Note: the PDK is modified. The flow below ran on ASAP7 with modified .lib files, in which the cells' delays, pin capacitances and power were randomly rescaled. The results are therefore not those of the original ASAP7. The other PDK files (.lef, .gds, wire RC) are unchanged.

### config.mk
export PLATFORM = asap7
export DESIGN_NAME = inst_fetch_arbiter
export DESIGN_NICKNAME = d
export VERILOG_FILES = /design/src/rtl/inst_fetch_arbiter.sv
export SDC_FILE = /design/constraint.sdc
export NUM_CORES = 1
export LEC_CHECK = 0
export ABC_AREA = 1
export BC_NLDM_LIB_FILES = /design/modified/asap7sc7p5t_AO_RVT_FF_nldm_211120.lib /design/modified/asap7sc7p5t_INVBUF_RVT_FF_nldm_220122.lib /design/modified/asap7sc7p5t_OA_RVT_FF_nldm_211120.lib /design/modified/asap7sc7p5t_SIMPLE_RVT_FF_nldm_211120.lib /design/modified/asap7sc7p5t_SEQ_RVT_FF_nldm_220123.lib
export BUFFER_PORTS_ARGS = -buffer_cell BUFx2_ASAP7_75t_R
export CORE_MARGIN = 2.5
export CORE_UTILIZATION = 43
export CORNER = BC
export CTS_CLUSTER_DIAMETER = 20
export DETAILED_ROUTE_END_ITERATION = 7
export GPL_ROUTABILITY_DRIVEN = 0
export PLACE_DENSITY = 0.79
export REMOVE_ABC_BUFFERS = 1
export SKIP_LAST_GASP = 1
export SYNTH_ARGS = -nofsm -noshare
export SYNTH_HDL_FRONTEND = slang
export SYNTH_SLANG_ARGS = --single-unit
### constraint.sdc
# times in ps, capacitances in fF
create_clock -name clk -period 153 [get_ports clk]
set_input_delay 7.65 -clock clk [delete_from_list [all_inputs] [get_ports clk]]
set_output_delay 7.65 -clock clk [all_outputs]
set_load 1 [all_outputs]
### src/rtl/inst_fetch_arbiter.sv
// Instruction fetch arbiter: shares one instruction memory port between two fetch ways.
// Round-robin arbitration on ties, a single outstanding memory transaction, and flush
// support that drains a cancelled fetch without returning data to the requester.
//
// Ports:
//   clk, reset_n                       clock, asynchronous active-low reset
//   wayN_request_i / wayN_instAddr_i   fetch request and address from way N
//   wayN_flush_i                       cancel way N's outstanding fetch
//   wayN_inst_o / wayN_dataOk_o        returned instruction and its valid strobe
//   mem_request_o / mem_instAddr_o     request and address to shared memory
//   mem_inst_i / mem_dataOk_i          instruction and valid strobe from memory
module inst_fetch_arbiter #(
  parameter int unsigned ADDR_W = 32,
  parameter int unsigned INST_W = 32
) (
  input  logic              clk,
  input  logic              reset_n,
  input  logic              way0_request_i,
  input  logic [ADDR_W-1:0] way0_instAddr_i,
  input  logic              way0_flush_i,
  output logic [INST_W-1:0] way0_inst_o,
  output logic              way0_dataOk_o,
  input  logic              way1_request_i,
  input  logic [ADDR_W-1:0] way1_instAddr_i,
  input  logic              way1_flush_i,
  output logic [INST_W-1:0] way1_inst_o,
  output logic              way1_dataOk_o,
  output logic              mem_request_o,
  output logic [ADDR_W-1:0] mem_instAddr_o,
  input  logic [INST_W-1:0] mem_inst_i,
  input  logic              mem_dataOk_i
);

  typedef enum logic [1:0] {StIdle, StWait, StDrain} state_e;

  state_e            state_q, state_d;
  logic              grant_q, grant_d;
  logic              last_q, last_d;
  logic [ADDR_W-1:0] addr_q, addr_d;

  logic sel;
  logic gnt_flush;

  // Winner of arbitration in IDLE: on a tie, the way that did not win last time.
  always_comb begin
    if (way0_request_i && way1_request_i) begin
      sel = ~last_q;
    end else begin
      sel = ~way0_request_i;
    end
  end

  assign gnt_flush = grant_q ? way1_flush_i : way0_flush_i;

  always_comb begin
    state_d = state_q;
    grant_d = grant_q;
    last_d  = last_q;
    addr_d  = addr_q;
    unique case (state_q)
      StIdle: begin
        if (way0_request_i || way1_request_i) begin
          state_d = StWait;
          grant_d = sel;
          last_d  = sel;
          addr_d  = sel ? way1_instAddr_i : way0_instAddr_i;
        end
      end
      StWait: begin
        // Data arriving wins over a coincident flush: the transaction is complete either way.
        if (mem_dataOk_i) begin
          state_d = StIdle;
        end else if (gnt_flush) begin
          state_d = StDrain;
        end
      end
      StDrain: begin
        if (mem_dataOk_i) begin
          state_d = StIdle;
        end
      end
      default: state_d = StIdle;
    endcase
  end

  always_ff @(posedge clk or negedge reset_n) begin
    if (!reset_n) begin
      state_q <= StIdle;
      grant_q <= 1'b0;
      last_q  <= 1'b1;
      addr_q  <= '0;
    end else begin
      state_q <= state_d;
      grant_q <= grant_d;
      last_q  <= last_d;
      addr_q  <= addr_d;
    end
  end

  assign mem_request_o  = (state_q != StIdle);
  assign mem_instAddr_o = addr_q;

  assign way0_dataOk_o = (state_q == StWait) && !grant_q && mem_dataOk_i && !way0_flush_i;
  assign way1_dataOk_o = (state_q == StWait) && grant_q && mem_dataOk_i && !way1_flush_i;

  assign way0_inst_o = mem_inst_i;
  assign way1_inst_o = mem_inst_i;

endmodule

### asap7_excerpts/config.mk
# Excerpt of asap7/config.mk
# A value set with ?= is a default, which the design's own settings replace.
export DONT_USE_CELLS          = *x1p*_ASAP7* *xp*_ASAP7*
export DONT_USE_CELLS          += SDF* ICG*
export IO_PLACER_H             ?= M4
export IO_PLACER_V             ?= M5
export PLACE_DENSITY ?= 0.60
export MIN_ROUTING_LAYER       ?= M2
export MIN_CLK_ROUTING_LAYER   ?= M4
export MAX_ROUTING_LAYER       ?= M7
### asap7_excerpts/tech.lef
# Excerpt of asap7/lef/asap7_tech_1x_201209.lef
LAYER M1
  TYPE ROUTING ;
  DIRECTION VERTICAL ;
  PITCH 0.036 ;
  WIDTH 0.018 ;
END M1
LAYER M2
  TYPE ROUTING ;
  DIRECTION HORIZONTAL ;
  WIDTH 0.018 ;
  PITCH 0.045 0.036 ;
END M2
LAYER M3
  TYPE ROUTING ;
  DIRECTION VERTICAL ;
  PITCH 0.036 ;
  WIDTH 0.018 ;
END M3
LAYER M4
  TYPE ROUTING ;
  DIRECTION HORIZONTAL ;
  PITCH 0.048 ;
  WIDTH 0.024 ;
END M4
LAYER M5
  TYPE ROUTING ;
  DIRECTION VERTICAL ;
  PITCH 0.048 ;
  WIDTH 0.024 ;
END M5
LAYER M6
  TYPE ROUTING ;
  DIRECTION HORIZONTAL ;
  PITCH 0.064 ;
  WIDTH 0.032 ;
END M6
LAYER M7
  TYPE ROUTING ;
  DIRECTION VERTICAL ;
  PITCH 0.064 ;
  WIDTH 0.032 ;
  TYPE ROUTING ;
  DIRECTION VERTICAL ;
END M7
# Excerpt of asap7/lef/asap7sc7p5t_28_R_1x_220121a.lef
SITE asap7sc7p5t
  CLASS CORE ;
  SIZE 0.054 BY 0.270 ;
END asap7sc7p5t
### asap7_excerpts/setRC.tcl
# Excerpt of asap7/setRC.tcl
# Resistance in kohm and capacitance in fF, per um of wire. Final timing uses extracted values instead.
set_layer_rc -layer M2 -resistance 4.62311E-02 -capacitance 1.84542E-01
set_layer_rc -layer M3 -resistance 3.63251E-02 -capacitance 1.53955E-01
set_layer_rc -layer M4 -resistance 2.03083E-02 -capacitance 1.89434E-01
set_layer_rc -layer M5 -resistance 1.93005E-02 -capacitance 1.71593E-01
set_layer_rc -layer M6 -resistance 1.18619E-02 -capacitance 1.76146E-01
set_layer_rc -layer M7 -resistance 1.25311E-02 -capacitance 1.47030E-01
set_wire_rc -signal -resistance 3.23151E-02 -capacitance 1.73323E-01
set_wire_rc -clock -resistance 5.13971E-02 -capacitance 1.44549E-01
### asap7_excerpts/modified/cells.lib
/* Modified .lib (not the original ASAP7 values) */
/* Excerpt of the modified library that the flow read. It holds, for a selection of cell families,
   the type with the most total area after synthesis of the first run. Some cells of the worst setup
   path after synthesis of the first run are included. Delay tables are given for some arcs of that
   path, cut to the rows and columns near its slews and loads. Further tables are examples, with
   their first few index points only. All files have the units and conditions of the first. Other
   cells, attributes and tables are omitted. */
/* /design/modified/asap7sc7p5t_AO_RVT_FF_nldm_211120.lib (modified) */
library (asap7sc7p5t_AO_RVT_FF_nldm_211120) {
  delay_model : table_lookup;
  capacitive_load_unit (1,ff);
  leakage_power_unit : "1pW";
  time_unit : "1ps";
  voltage_unit : "1V";
  nom_voltage : 0.77;
  lu_table_template (delay_template_7x7_x1) {
    variable_1 : input_net_transition;
    variable_2 : total_output_net_capacitance;
  }
  cell (AO21x1_ASAP7_75t_R) {
    area : 0.08748;
    leakage_power () {
      value : 81.1949;
    }
    pin (Y) {
      direction : output;
      function : "(A1 * A2) + (B)";
      max_capacitance : 46.08;
      timing () {
        related_pin : "A1";
        timing_sense : positive_unate;
        timing_type : combinational;
        cell_rise (delay_template_7x7_x1) {
          index_1 ("5, 10, 20");
          index_2 ("0.72, 1.44");
          values ( \
            "13.2899, 15.7416", \
            "14.2362, 16.6919", \
            "15.803, 18.3036" \
          );
        }
      }
    }
    pin (A1) {
      direction : input;
      capacitance : 0.582808;
    }
    pin (A2) {
      direction : input;
      capacitance : 0.596123;
    }
    pin (B) {
      direction : input;
      capacitance : 0.596395;
    }
  }
}
/* /design/modified/asap7sc7p5t_INVBUF_RVT_FF_nldm_220122.lib (modified) */
library (asap7sc7p5t_INVBUF_RVT_FF_nldm_211120) {
  lu_table_template (delay_template_7x7_x1) {
    variable_1 : input_net_transition;
    variable_2 : total_output_net_capacitance;
  }
  power_lut_template (power_template_7x7_x1) {
    variable_1 : input_transition_time;
    variable_2 : total_output_net_capacitance;
  }
  cell (BUFx12f_ASAP7_75t_R) {
    area : 0.26244;
    pin (Y) {
      direction : output;
      function : "A";
      max_capacitance : 368.64;
      timing () {
        related_pin : "A";
        timing_sense : positive_unate;
        timing_type : combinational;
        cell_rise (delay_template_7x7_x1) {
          index_1 ("10, 20, 40, 80");
          index_2 ("23.04, 46.08, 92.16");
          values ( \
            "15.6039, 20.5806, 30.1713", \
            "17.7486, 22.7364, 32.337", \
            "20.7199, 25.744, 35.3931", \
            "24.5809, 29.5895, 39.22" \
          );
        }
      }
    }
    pin (A) {
      direction : input;
      capacitance : 3.14812;
    }
  }
  cell (BUFx2_ASAP7_75t_R) {
    area : 0.0729;
    leakage_power () {
      value : 46.9684;
    }
    pin (Y) {
      direction : output;
      function : "A";
      max_capacitance : 92.16;
      internal_power () {
        related_pin : "A";
        rise_power (power_template_7x7_x1) {
          index_1 ("5, 10");
          index_2 ("1.44, 2.88, 5.76");
          values ( \
            "0.225307, 0.235589, 0.246502", \
            "0.218563, 0.227516, 0.237905" \
          );
        }
      }
    }
    pin (A) {
      direction : input;
      capacitance : 0.698221;
    }
  }
  cell (INVx1_ASAP7_75t_R) {
    area : 0.04374;
    leakage_power () {
      value : 25.4406;
    }
    pin (Y) {
      direction : output;
      function : "!A";
      max_capacitance : 46.08;
    }
    pin (A) {
      direction : input;
      capacitance : 0.656367;
    }
  }
  cell (INVx8_ASAP7_75t_R) {
    area : 0.1458;
    pin (Y) {
      direction : output;
      function : "!A";
      max_capacitance : 368.64;
      timing () {
        related_pin : "A";
        timing_sense : negative_unate;
        timing_type : combinational;
        cell_rise (delay_template_7x7_x1) {
          index_1 ("20, 40, 80");
          index_2 ("11.52, 23.04");
          values ( \
            "17.5062, 24.6282", \
            "23.0844, 32.4867", \
            "31.0407, 43.4358" \
          );
        }
      }
    }
    pin (A) {
      direction : input;
      capacitance : 4.91653;
    }
  }
}
/* /design/modified/asap7sc7p5t_OA_RVT_FF_nldm_211120.lib (modified) */
library (asap7sc7p5t_OA_RVT_FF_nldm_211120) {
  lu_table_template (delay_template_7x7_x1) {
    variable_1 : input_net_transition;
    variable_2 : total_output_net_capacitance;
  }
  cell (OAI21x1_ASAP7_75t_R) {
    area : 0.11664;
    leakage_power () {
      value : 48.5345;
    }
    pin (Y) {
      direction : output;
      function : "(!A1 * !A2) + (!B)";
      max_capacitance : 46.08;
      timing () {
        related_pin : "A1";
        timing_sense : negative_unate;
        timing_type : combinational;
        cell_rise (delay_template_7x7_x1) {
          index_1 ("5, 10, 20");
          index_2 ("0.72, 1.44, 2.88");
          values ( \
            "10.9787, 13.7377, 19.0757", \
            "13.1465, 15.8622, 21.2165", \
            "16.7643, 20.1233, 25.8588" \
          );
        }
      }
    }
    pin (A1) {
      direction : input;
      capacitance : 1.28878;
    }
    pin (A2) {
      direction : input;
      capacitance : 1.12208;
    }
    pin (B) {
      direction : input;
      capacitance : 1.43405;
    }
  }
}
/* /design/modified/asap7sc7p5t_SIMPLE_RVT_FF_nldm_211120.lib (modified) */
library (asap7sc7p5t_SIMPLE_RVT_FF_nldm_250407) {
  lu_table_template (delay_template_7x7) {
    variable_1 : input_net_transition;
    variable_2 : total_output_net_capacitance;
  }
  power_lut_template (power_template_7x7) {
    variable_1 : input_transition_time;
    variable_2 : total_output_net_capacitance;
  }
  cell (AND4x1_ASAP7_75t_R) {
    area : 0.10206;
    cell_leakage_power : 27.9905;
    leakage_power () {
      value : 27.9905;
    }
    pin (Y) {
      direction : output;
      function : "(A * B * C * D)";
      max_capacitance : 46.08;
      timing () {
        related_pin : "A";
        timing_sense : positive_unate;
        timing_type : combinational;
        cell_rise (delay_template_7x7) {
          index_1 ("5, 10, 20");
          index_2 ("0.72, 1.44, 2.88");
          values ( \
            "23.2218, 26.7419, 32.6509", \
            "24.6341, 28.1526, 34.0468", \
            "27.7954, 31.2979, 37.1743" \
          );
        }
      }
    }
    pin (A) {
      direction : input;
      capacitance : 0.598407;
    }
    pin (B) {
      direction : input;
      capacitance : 0.558612;
    }
    pin (C) {
      direction : input;
      capacitance : 0.557021;
    }
    pin (D) {
      direction : input;
      capacitance : 0.573351;
    }
  }
  cell (NAND2x2_ASAP7_75t_R) {
    area : 0.1458;
    pin (Y) {
      direction : output;
      function : "(!A) + (!B)";
      max_capacitance : 92.16;
      timing () {
        related_pin : "B";
        timing_sense : negative_unate;
        timing_type : combinational;
        cell_fall (delay_template_7x7) {
          index_1 ("10, 20, 40");
          index_2 ("1.44, 2.88");
          values ( \
            "5.19617, 6.71395", \
            "6.28437, 8.2884", \
            "7.51544, 10.193" \
          );
        }
      }
    }
    pin (A) {
      direction : input;
      capacitance : 2.32999;
    }
    pin (B) {
      direction : input;
      capacitance : 2.46615;
    }
  }
  cell (NAND3x1_ASAP7_75t_R) {
    area : 0.16038;
    cell_leakage_power : 94.9718;
    leakage_power () {
      value : 94.9718;
    }
    pin (Y) {
      direction : output;
      function : "(!A) + (!B) + (!C)";
      max_capacitance : 46.08;
      internal_power () {
        related_pin : "C";
        rise_power (power_template_7x7) {
          index_1 ("5, 10, 20");
          index_2 ("0.72, 1.44, 2.88");
          values ( \
            "1.89612, 1.89977, 1.90187", \
            "1.86599, 1.86939, 1.87768", \
            "1.84406, 1.84734, 1.85359" \
          );
        }
      }
    }
    pin (A) {
      direction : input;
      capacitance : 1.57695;
    }
    pin (B) {
      direction : input;
      capacitance : 1.53398;
    }
    pin (C) {
      direction : input;
      capacitance : 1.48009;
    }
  }
  cell (NOR2x1_ASAP7_75t_R) {
    area : 0.08748;
    cell_leakage_power : 23.8539;
    leakage_power () {
      value : 23.8539;
    }
    pin (Y) {
      direction : output;
      function : "(!A * !B)";
      max_capacitance : 46.08;
    }
    pin (A) {
      direction : input;
      capacitance : 1.20928;
    }
    pin (B) {
      direction : input;
      capacitance : 1.22565;
    }
  }
  cell (NOR2x2_ASAP7_75t_R) {
    area : 0.1458;
    pin (Y) {
      direction : output;
      function : "(!A * !B)";
      max_capacitance : 92.16;
      timing () {
        related_pin : "A";
        timing_sense : negative_unate;
        timing_type : combinational;
        cell_fall (delay_template_7x7) {
          index_1 ("10, 20");
          index_2 ("11.52, 23.04");
          values ( \
            "20.143, 33.3602", \
            "23.2706, 36.5027" \
          );
        }
      }
    }
    pin (A) {
      direction : input;
      capacitance : 2.34022;
    }
    pin (B) {
      direction : input;
      capacitance : 2.4715;
    }
  }
  cell (TIEHIx1_ASAP7_75t_R) {
    area : 0.04374;
    cell_leakage_power : 0.475665;
    leakage_power () {
      value : 0.475665;
    }
    pin (H) {
      direction : output;
      function : "1";
    }
  }
}
/* /design/modified/asap7sc7p5t_SEQ_RVT_FF_nldm_220123.lib (modified) */
library (asap7sc7p5t_SEQ_RVT_FF_nldm_220123) {
  lu_table_template (delay_template_7x7) {
    variable_1 : input_net_transition;
    variable_2 : total_output_net_capacitance;
  }
  power_lut_template (passive_power_template_7x1) {
    variable_1 : input_transition_time;
  }
  cell (DFFASRHQNx1_ASAP7_75t_R) {
    area : 0.37908;
    leakage_power () {
      value : 116.309;
    }
    pin (QN) {
      direction : output;
      function : "IQN";
      max_capacitance : 46.08;
      timing () {
        related_pin : "CLK";
        timing_sense : non_unate;
        timing_type : rising_edge;
        cell_fall (delay_template_7x7) {
          index_1 ("5, 10, 20");
          index_2 ("2.88, 5.76, 11.52");
          values ( \
            "40.2107, 48.4953, 61.8561", \
            "41.5333, 49.8154, 63.1757", \
            "43.9452, 52.2278, 65.5858" \
          );
        }
      }
    }
    pin (CLK) {
      direction : input;
      capacitance : 0.583656;
      internal_power () {
        when : "(!D * !RESETN * !SETN * !QN)";
        rise_power (passive_power_template_7x1) {
          index_1 ("5, 10");
          values ( \
            "0.404745, 0.398889" \
          );
        }
      }
    }
    pin (D) {
      direction : input;
      capacitance : 0.723178;
    }
    pin (RESETN) {
      direction : input;
      capacitance : 0.931374;
    }
    pin (SETN) {
      direction : input;
      capacitance : 1.35077;
    }
    ff (IQN,IQNN) {
      clear : "!SETN";
      clocked_on : "CLK";
      next_state : "!D";
      preset : "!RESETN";
    }
  }
}
The following results are with the modified .lib, not the original.
* Word level (Yosys, flattened, before mapping) *
Index checks and enable logic that the tools add are counted.

storage, ports and cells
  bits in registers = 36
  output and inout bits = 99
  word-level logic and storage cells = 34

operators by class
  equality and inequality tests = 5
  mux-type cells = 8
  bitwise gates (word level) = 2
  reductions and logical operators = 15

operator list
  operator                                             count
  2-to-1 mux 32 bit                                    1
  2-to-1 mux 2 bit                                     4
  logical AND 1 bit                                    7
  case mux 2 bit (3 select lines)                      1
  inequality test 2 bit, second input constant         2
  logical NOT 1 bit                                    3
  inequality test 3 bit, second input constant         1
  AND reduction 3 bit                                  1
  equality test 2 x 1 -> 1 bit, second input constant  1
  equality test 2 bit, second input constant           1
  logical NOT 2 bit                                    1
  2-to-1 mux 1 bit                                     2
  inverter 1 bit                                       2
  AND reduction 2 bit                                  1
  nonzero test 2 bit                                   1
  logical OR 1 bit                                     1

* Logic depth before layout (Yosys ltp) *
Gate-level depths: netlist of the first run.

  depth in word-level cells = 4
  mapped depth = 6

* Least setup slack after synthesis of the first run *
OpenSTA, ideal clock, no wires.

  path kind = register to register
  from = register state_q[1]
  to = register addr_q[10], in the netlist mem_instAddr_o[10]
  library setup time = 12.6 ps
  arrival = 147.4 ps
  required time = 140.4 ps
  setup slack = -7.0 ps
  stages on the path, launching flop included = 7
  clock period less this slack = 160.0 ps
  path through = DFFASRHQNx1 > NAND2x2 > NOR2x2 > INVx8 > BUFx12f > NAND2x2 > NAND2x2

on the way
  word-level cells in the longest chain between the ends = 2

ends and longest elaborated chain
  item                           line  text
  start: declaration             36    state_e state_q, state_d;
  start signal: assignment       88    state_q <= StIdle;
  start signal: assignment       93    state_q <= state_d;
  logical NOT 2 bit              60    unique case (state_q)
  AND reduction 2 bit (no line)  -
  end signal: assignment         96    addr_q <= addr_d;
  end: declaration               39    logic [ADDR_W-1:0] addr_q, addr_d;

Every way passes these cells.
A chain may end at the register's enable or synchronous reset.

* Worst setup path in the final report of the first run *
  from = register state_q[0]
  to = register addr_q[0], in the netlist mem_instAddr_o[0]

The elaborated chain is that of the path after synthesis.

* The excerpt's cells in the synthesized netlist of the first run *
instances and area
  cell type        count  area (µm²)
  DFFASRHQNx1      36     13.647
  NAND3x1          64     10.264
  NAND2x2          59     8.602
  BUFx2            78     5.686
  INVx1            67     2.931
  AO21x1           32     2.799
  BUFx12f          3      0.787
  NOR2x1           5      0.437
  OAI21x1          3      0.350
  AND4x1           2      0.204
  INVx8            1      0.146
  NOR2x2           1      0.146
  TIEHIx1          1      0.044
  other types (4)  17     1.706
  all cells        369    47.750

* Worst setup path after synthesis of the first run, arc by arc *
OpenSTA, ideal clock, no wires.

start of the path
  path kind = register to register
  clock arrival at the launching flip-flop = 0.0 ps

arc by arc
  cell type    arc        edges         input slew (ps)  output load (fF)  cell delay (ps)
  DFFASRHQNx1  CLK -> QN  rise -> fall  0.0              6.07              47.9
  NAND2x2      A -> Y     fall -> rise  36.0             3.92              16.7
  NOR2x2       A -> Y     rise -> fall  19.0             13.84             25.6
  INVx8        A -> Y     fall -> rise  39.0             13.04             24.0
  BUFx12f      A -> Y     rise -> rise  29.8             24.62             19.5
  NAND2x2      B -> Y     rise -> fall  15.8             2.26              6.8
  NAND2x2      A -> Y     fall -> rise  9.5              0.72              6.7

end of the path
  arrival = 147.4 ps
  required time = 140.4 ps
  setup slack = -7.0 ps

The following results are with the modified .lib, not the original.
==> impl_metrics.csv, run 1 <==
group,metric,value,unit
detailed_routing,drtPass1Iterations,4,
detailed_routing,remaining_drc_errors,0,
worst_setup_path,slowest_stage,"DFFASRHQNx1",
sta,setup_ws,-3.50,ps
clock_tree,cts_buffers,5,
detailed_routing,routed_wl,1.30,mm
detailed_routing,vias,3366,
sta,worst_pin_slew,88.9,ps
power,vdd_drop_max,0.0281,V
sta,timing.fmax,6390,MHz
detailed_routing,wl_m2,377,um
floorplanning,dieArea,241,um^2
synth,async_reset_ff_share,100,%
synth,yosysSeqAreaShare,28.6,%
worst_setup_path,r2r_slack,-4,ps
worst_setup_path,critical_path_depth,5,
global_route,grt_overflow,0,
sta,rsz0062_at_grt,"true",
outcome,violations,"negative setup slack",
worst_setup_path,arrival,187,ps
worst_setup_path,critPathRequiredTime,184,ps
place,pre_cts_ws,2.80,ps
global_route,grtUsageTotal,6.32,%
place,place_hpwl,1.06,mm
worst_setup_path,cp-start-kind,"register",
worst_setup_path,crit_path_max_incr_delay,47,ps
cells_and_area,multi_input_area,24.6,um^2
synth,synth_xor_area_share,0,%
global_route,grt_pass1_vias,3302,
clock_tree,clock_sinks,36,
detailed_routing,wl_per_cell,2.28,um
clock_tree,cts_max_level,2,
synth,yosys.area_share.simple,43.7,%
detailed_routing,drtAntennaViolNets,0,
worst_setup_path,reg2reg_depth,5,
clock_tree,clk_latency,34,ps
worst_setup_path,setup.worst_path.end_class,"register",
sta,slew_headroom,72.2,%
clock_tree,cts_tree,"built",
sta,min_period_over_period,102,%
power,p_leak,0.0244,uW
run,cap_violations,0,
detailed_routing,avgViaCountPerCell,5.92,
worst_setup_path,crit_chain,"NAND2x2 -> NOR2x2 -> BUFx10 -> NAND3x1 -> NAND2x2",
sta,min_period,157,ps
detailed_routing,wl_m3,465,um
hold_path,min-delay-path-class,"input pin to register",
sta,report.final.slew_viol_count,0,
clock_tree,clockRootBuffer,"BUFx2",
synth,synth_area_per_cell,0.129,um^2
synth,synth_cells,369,
synth,synthFlopType,"DFFASRHQNx1",
synth,synth_fa_ha_area_share,0,%
cells_and_area,n_antenna_cell,0,
cells_and_area,regArea,13.6,um^2
cells_and_area,fill_cells,526,
cells_and_area,finalNetCount,595,
floorplanning,dieWidth,15.5,um
worst_setup_path,worstSetupPathType,"register to register",
synth,synth_comb_area_leader,"simple AND/OR/NAND/NOR gates",
floorplanning,die_y,15.5,um
worst_setup_path,path_common_cell,"NAND2x2",
floorplanning,rows,38,
clock_tree,clockBufferDepth,2,
worst_setup_path,path_max_fanout,35,
cells_and_area,final_util,54.7,%
floorplanning,core_area,107,um^2
sta,finalHoldViolCount,0,
power,powerDensity,54700,nW/um^2
floorplanning,pin_count,202,
synth,syn-cell-area,47.7,um^2
outcome,status,"complete, but fails checks",
place,port_buffers,105,
detailed_routing,drtIter0Drc,54,
synth,synth_compound_area_share,7.08,%
cells_and_area,area_delta_synth_final,23.2,%
clock_tree,clk_pin_slew_worst_paths,24,ps
synth,ys_ff_latch,36,
detailed_routing,wl_m4,236,um
cells_and_area,layout-drive-gt1-share,48.3,%
sta,setup_viol,10,
hold_path,min_path_cells,5,
sta,finClkSkew,3.07,ps
synth,yosysWarningCount,1,
worst_setup_path,critPathTopFamily,"simple AND/OR/NAND/NOR gates",
synth,yosysUniqueCellTypes,17,
worst_setup_path,cp_num_buf_inv,1,
global_route,grt_max_degree,36,
floorplanning,initial_core_util,44.4,%
global_route,grt_pass1_wl,1.91,mm
==> timing repair <==
action,in CTS,in global routing
hold buffers,39,0
endpoints found under the setup margin,4,31
cloned,0,0
resized for setup,2,10
setup buffers,3,6
hold endpoints to repair,57,0
pin swaps,1,3
==> cell usage after synthesis, types with 2 or more instances <==
cell         instances  area [um^2]
AND4x1               2        0.204
AO21x1              32         2.80
BUFx12f              3        0.787
BUFx2               78         5.69
BUFx3                3        0.262
DFFASRHQNx1         36         13.6
INVx1               67         2.93
NAND2x1             12         1.05
NAND2x2             59         8.60
NAND3x1             64         10.3
NOR2x1               5        0.437
OAI21x1              3        0.350
==> worst min-delay path, delay by kind of cell <==
family | cells | cell delay (ps)
simple gates | 3 | 23
buf+inv | 2 | 18
==> power breakdown <==
| part | switching, uW | internal (uW) | total [uW] |
|---|---|---|---|
| Clock | 131 | 78.6 | 210 |
| Sequential | 66.8 | 756 | 823 |
| Combinational | 1180 | 1010 | 2190 |
| Total | 1380 | 1840 | 3220 |
==> flip-flops by register name (all words and copies together), names as in the netlist <==
name and cells:
grant_q 1, last_q 1, state_q 2, mem_instAddr_o 32
==> final cells by class <==
type	instances	share of cell area, %
Tie cell	36	2.68
Timing Repair Buffer	165	22.3
Clock buffer	6	0.917
Sequential cell	36	23.2
Multi-Input combinational cell	180	41.7
Inverter	68	5.25
Clock inverter	2	0.149
Tap cell	76	3.77
==> per-layer routing <==
metal  global-route usage, %  part of all wire, %
M5                      2.66                  9.3
M4                      6.18                   18
M2                      11.0                   29
M7                         0                0.077
M3                      9.47                   36
M6                      4.25                  7.2
==> kinds of logic after synthesis <==
logic type,after synthesis
buffers and inverters,152
AND/OR/NAND/NOR,144
AO/OA/AOI/OAI,36
flip-flops,36
other,1
==> metrics by stage <==
stage / hold slack, ps / TNS [ps] / instance area (um^2) / std cells / power, uW
after global placement: 15.3 / 0 / 54.0 / 513 / 2880
after detailed placement: 15.3 / 0 / 54.0 / 513 / 2910
after floorplan: -14.5 / -4207 / 42.5 / 320 / 2520
after CTS: 1.54 / -2.78 / 57.8 / 563 / 3150
after global routing: 0.779 / -20.9 / 58.8 / 569 / 3340
final: 2.01 / -27.9 / 58.8 / 569 / 3220
==> path summary, 6_finish.rpt <==
check,end,startpoint
hold reg to reg,last_q,last_q
setup reg to reg,mem_instAddr_o[0],state_q[0]
setup / recovery,mem_instAddr_o[0],state_q[0]
min in group asynchronous,last_q,reset_n
hold / removal,mem_instAddr_o[25],way0_instAddr_i[25]
max in group asynchronous,mem_instAddr_o[5],reset_n
==> cell usage in the layout (no fill, tap or decap), drive strengths merged <==
cell type  synthesis  routed
NAND2             71      71
NAND3             64      64
BUF               84     171
NOR3               1       1
INV               68      70
NOR2               6       6
AO31               1       1
AO21              32      32
TIEHI              1      36
DFFASRHQN         36      36
OAI21              3       3
AND4               2       2
(Power assumes the default switching activity.)
==> run 2, diff against run 1 <==
--- a/config.mk
+++ b/config.mk
@@ -9,12 +9,12 @@
 export BC_NLDM_LIB_FILES = /design/modified/asap7sc7p5t_AO_RVT_FF_nldm_211120.lib /design/modified/asap7sc7p5t_INVBUF_RVT_FF_nldm_220122.lib /design/modified/asap7sc7p5t_OA_RVT_FF_nldm_211120.lib /design/modified/asap7sc7p5t_SIMPLE_RVT_FF_nldm_211120.lib /design/modified/asap7sc7p5t_SEQ_RVT_FF_nldm_220123.lib
 export BUFFER_PORTS_ARGS = -buffer_cell BUFx2_ASAP7_75t_R
 export CORE_MARGIN = 2.5
-export CORE_UTILIZATION = 43
+export CORE_UTILIZATION = 40
 export CORNER = BC
 export CTS_CLUSTER_DIAMETER = 20
 export DETAILED_ROUTE_END_ITERATION = 7
 export GPL_ROUTABILITY_DRIVEN = 0
-export PLACE_DENSITY = 0.79
+export PLACE_DENSITY = 0.75
 export REMOVE_ABC_BUFFERS = 1
 export SKIP_LAST_GASP = 1
 export SYNTH_ARGS = -nofsm -noshare
The following results are with the modified .lib, not the original.
==> run 2 against run 1 <==
- the run now ends clean
- utilization fell by 1.4 points
- non-clock buffer count rose by 11
- fmax rose by 3.8%
- sequential power rose by 0.5%
- final area rose by 3.6%
- worst hold slack got worse by 1.4 ps
- sequential share of layout area fell by 0.80 points
- via count rose by 0.71%
- combinational power rose by 7%
- total power rose by 5.9%
- critical path depth rose by 1
- die area rose by 5.1%
==> impl_metrics.csv, run 2 (synthesis gave the netlist of run 1 again) <==
group,metric,value,unit
floorplanning,dieArea,254,um^2
cells_and_area,multi_input_area,25.2,um^2
clock_tree,clockRootBuffer,"BUFx4",
worst_setup_path,crit_chain,"NAND2x2 -> NOR2x2 -> INVx8 -> BUFx3 -> NAND2x2 -> NAND2x2",
cells_and_area,n_antenna_cell,0,
clock_tree,cts_max_level,2,
place,port_buffers,105,
hold_path,hold-path-endpoint,"mem_instAddr_o[30]",
floorplanning,core_area,114,um^2
cells_and_area,layout_commonest_cell,"BUFx2",
sta,setup_viol,0,
power,powerDensity,56000,nW/um^2
detailed_routing,drtIter0Drc,67,
cells_and_area,area_delta_synth_final,27.6,%
detailed_routing,wl_per_cell,2.32,um
detailed_routing,routed_wl,1.35,mm
sta,finalHoldViolCount,0,
sta,setup_ws,2.17,ps
power,p_leak,0.0254,uW
clock_tree,clock_sinks,36,
sta,report.final.slew_viol_count,0,
clock_tree,clk_pin_slew_worst_paths,17,ps
sta,finClkSkew,2.03,ps
cells_and_area,finalNetCount,606,
sta,min_period,151,ps
sta,timing.fmax,6630,MHz
worst_setup_path,crit_path_max_incr_delay,45,ps
detailed_routing,wl_m3,491,um
cells_and_area,final_cell_mix,"143 x BUFx2, 68 x INVx1, 61 x NAND2x2, 58 x NAND3x1",
sta,rsz0062_at_grt,"true",
cells_and_area,layout-drive-gt1-share,50.4,%
floorplanning,dieWidth,15.9,um
clock_tree,clk_latency,35,ps
sta,whs,0.591,ps
clock_tree,cts_buffers,5,
place,dp.cells,521,
global_route,grt_max_degree,36,
detailed_routing,drtPass1Iterations,7,
floorplanning,initial_core_util,41.8,%
global_route,grt_pass1_wl,1.92,mm
cells_and_area,fill_cells,576,
place,place_hpwl,1.09,mm
hold_path,min-delay-path-class,"input pin to register",
detailed_routing,drtAntennaViolNets,0,
worst_setup_path,rr_startpoint,"state_q[0]",
sta,slew_headroom,79.0,%
floorplanning,rows,39,
floorplanning,die_y,15.9,um
cells_and_area,final_util,53.3,%
worst_setup_path,reg2reg_depth,6,
floorplanning,pin_count,202,
worst_setup_path,critPathRequiredTime,176,ps
detailed_routing,wl_m4,223,um
cells_and_area,largest_reg_flops,32,
worst_setup_path,slowest_stage,"DFFASRHQNx1",
run,cap_violations,0,
hold_path,hold_path_startpoint,"way0_instAddr_i[30]",
worst_setup_path,critPathTopFamily,"simple AND/OR/NAND/NOR gates",
outcome,status,"complete, no violations",
clock_tree,clockBufferDepth,2,
worst_setup_path,cp_num_buf_inv,2,
detailed_routing,vias,3390,
place,pre_cts_ws,8.18,ps
cells_and_area,final_cells,582,
worst_setup_path,arrival,174,ps
global_route,grt_overflow,0,
hold_path,min_path_cells,5,
detailed_routing,remaining_drc_errors,0,
global_route,grt_pass1_vias,3390,
worst_setup_path,path_common_cell,"NAND2x2",
detailed_routing,wl_m2,419,um
worst_setup_path,setup.worst_path.end_class,"register",
worst_setup_path,reg2reg_to,"mem_instAddr_o[21]",
cells_and_area,regArea,13.6,um^2
detailed_routing,avgViaCountPerCell,5.82,
sta,worst_pin_slew,67.3,ps
worst_setup_path,worstSetupPathType,"register to register",
cells_and_area,final_area,60.9,um^2
sta,min_period_over_period,98.6,%
place,post_dp_cell_area,54.7,um^2
worst_setup_path,path_max_fanout,8,
worst_setup_path,cp-start-kind,"register",
power,vdd_drop_max,0.0204,V
clock_tree,cts_tree,"built",
global_route,grtUsageTotal,6.21,%
worst_setup_path,r2r_slack,2,ps
run 2: changes by cell type in the layout (fill, tap and decap cells not counted), sizes merged:
cell	previous run	this run
BUF	171	182
run 2: layout make-up:
class | count | share of cell area, %
Inverter | 68 | 5.07
Multi-Input combinational cell | 180 | 41.4
Tie cell | 36 | 2.58
Clock buffer | 6 | 1.12
Clock inverter | 2 | 0.144
Timing Repair Buffer | 176 | 23.6
Tap cell | 78 | 3.73
Sequential cell | 36 | 22.4
run 2: worst register-to-register path: stages, from the launching register on:
cell	delay [ps]
DFFASRHQNx1	45
NAND2x2	14
NOR2x2	20
INVx8	14
BUFx3	24
NAND2x2	15
NAND2x2	8
run 2: worst max-delay path by stage:
stage	start	slack (ps)	cells past startpoint	endpoint
5_1_grt	state_q[0]	-3	6	mem_instAddr_o[16]
3_3_place_gp	state_q[1]	9	6	mem_instAddr_o[14]
2_1_floorplan	state_q[1]	-123	5	mem_instAddr_o[5]
3_5_place_dp	state_q[1]	8	6	mem_instAddr_o[16]
4_1_cts	state_q[0]	4	6	mem_instAddr_o[14]
6_report	state_q[0]	2	6	mem_instAddr_o[21]
run 2: timing repair:
item	4_1_cts	5_1_grt
gates resized for setup	2	9
setup buffers	3	10
endpoints found under the hold margin	55	0
setup endpoints to repair	2	24
cloned	0	1
hold buffers	39	0
pin swaps	2	3
run 2: through the flow:
step           TNS, ps  total power [uW]
2_1_floorplan    -4207              2520
3_3_place_gp         0              2930
3_5_place_dp         0              2960
4_1_cts              0              3250
5_1_grt          -29.1              3530
6_report             0              3410
run 2: per-layer routing:
| metal | part of all wire [%] | global-route usage, % | vias up |
|---|---|---|---|
| M6 | 7.1 | 4.23 | 6 |
| M4 | 17 | 5.65 | 121 |
| M7 | 0 | 0 | - |
| M1 | - | - | 1285 |
| M2 | 31 | 11.0 | 1723 |
| M3 | 36 | 9.64 | 198 |
| M5 | 8.7 | 2.29 | 57 |
run 2: power breakdown:
| part | internal (uW) | switching (uW) | leakage [uW] |
|---|---|---|---|
| sequential | 760 | 67.5 | 0.00255 |
| combinational | 1110 | 1230 | 0.0226 |
| clock | 113 | 129 | 0.000313 |
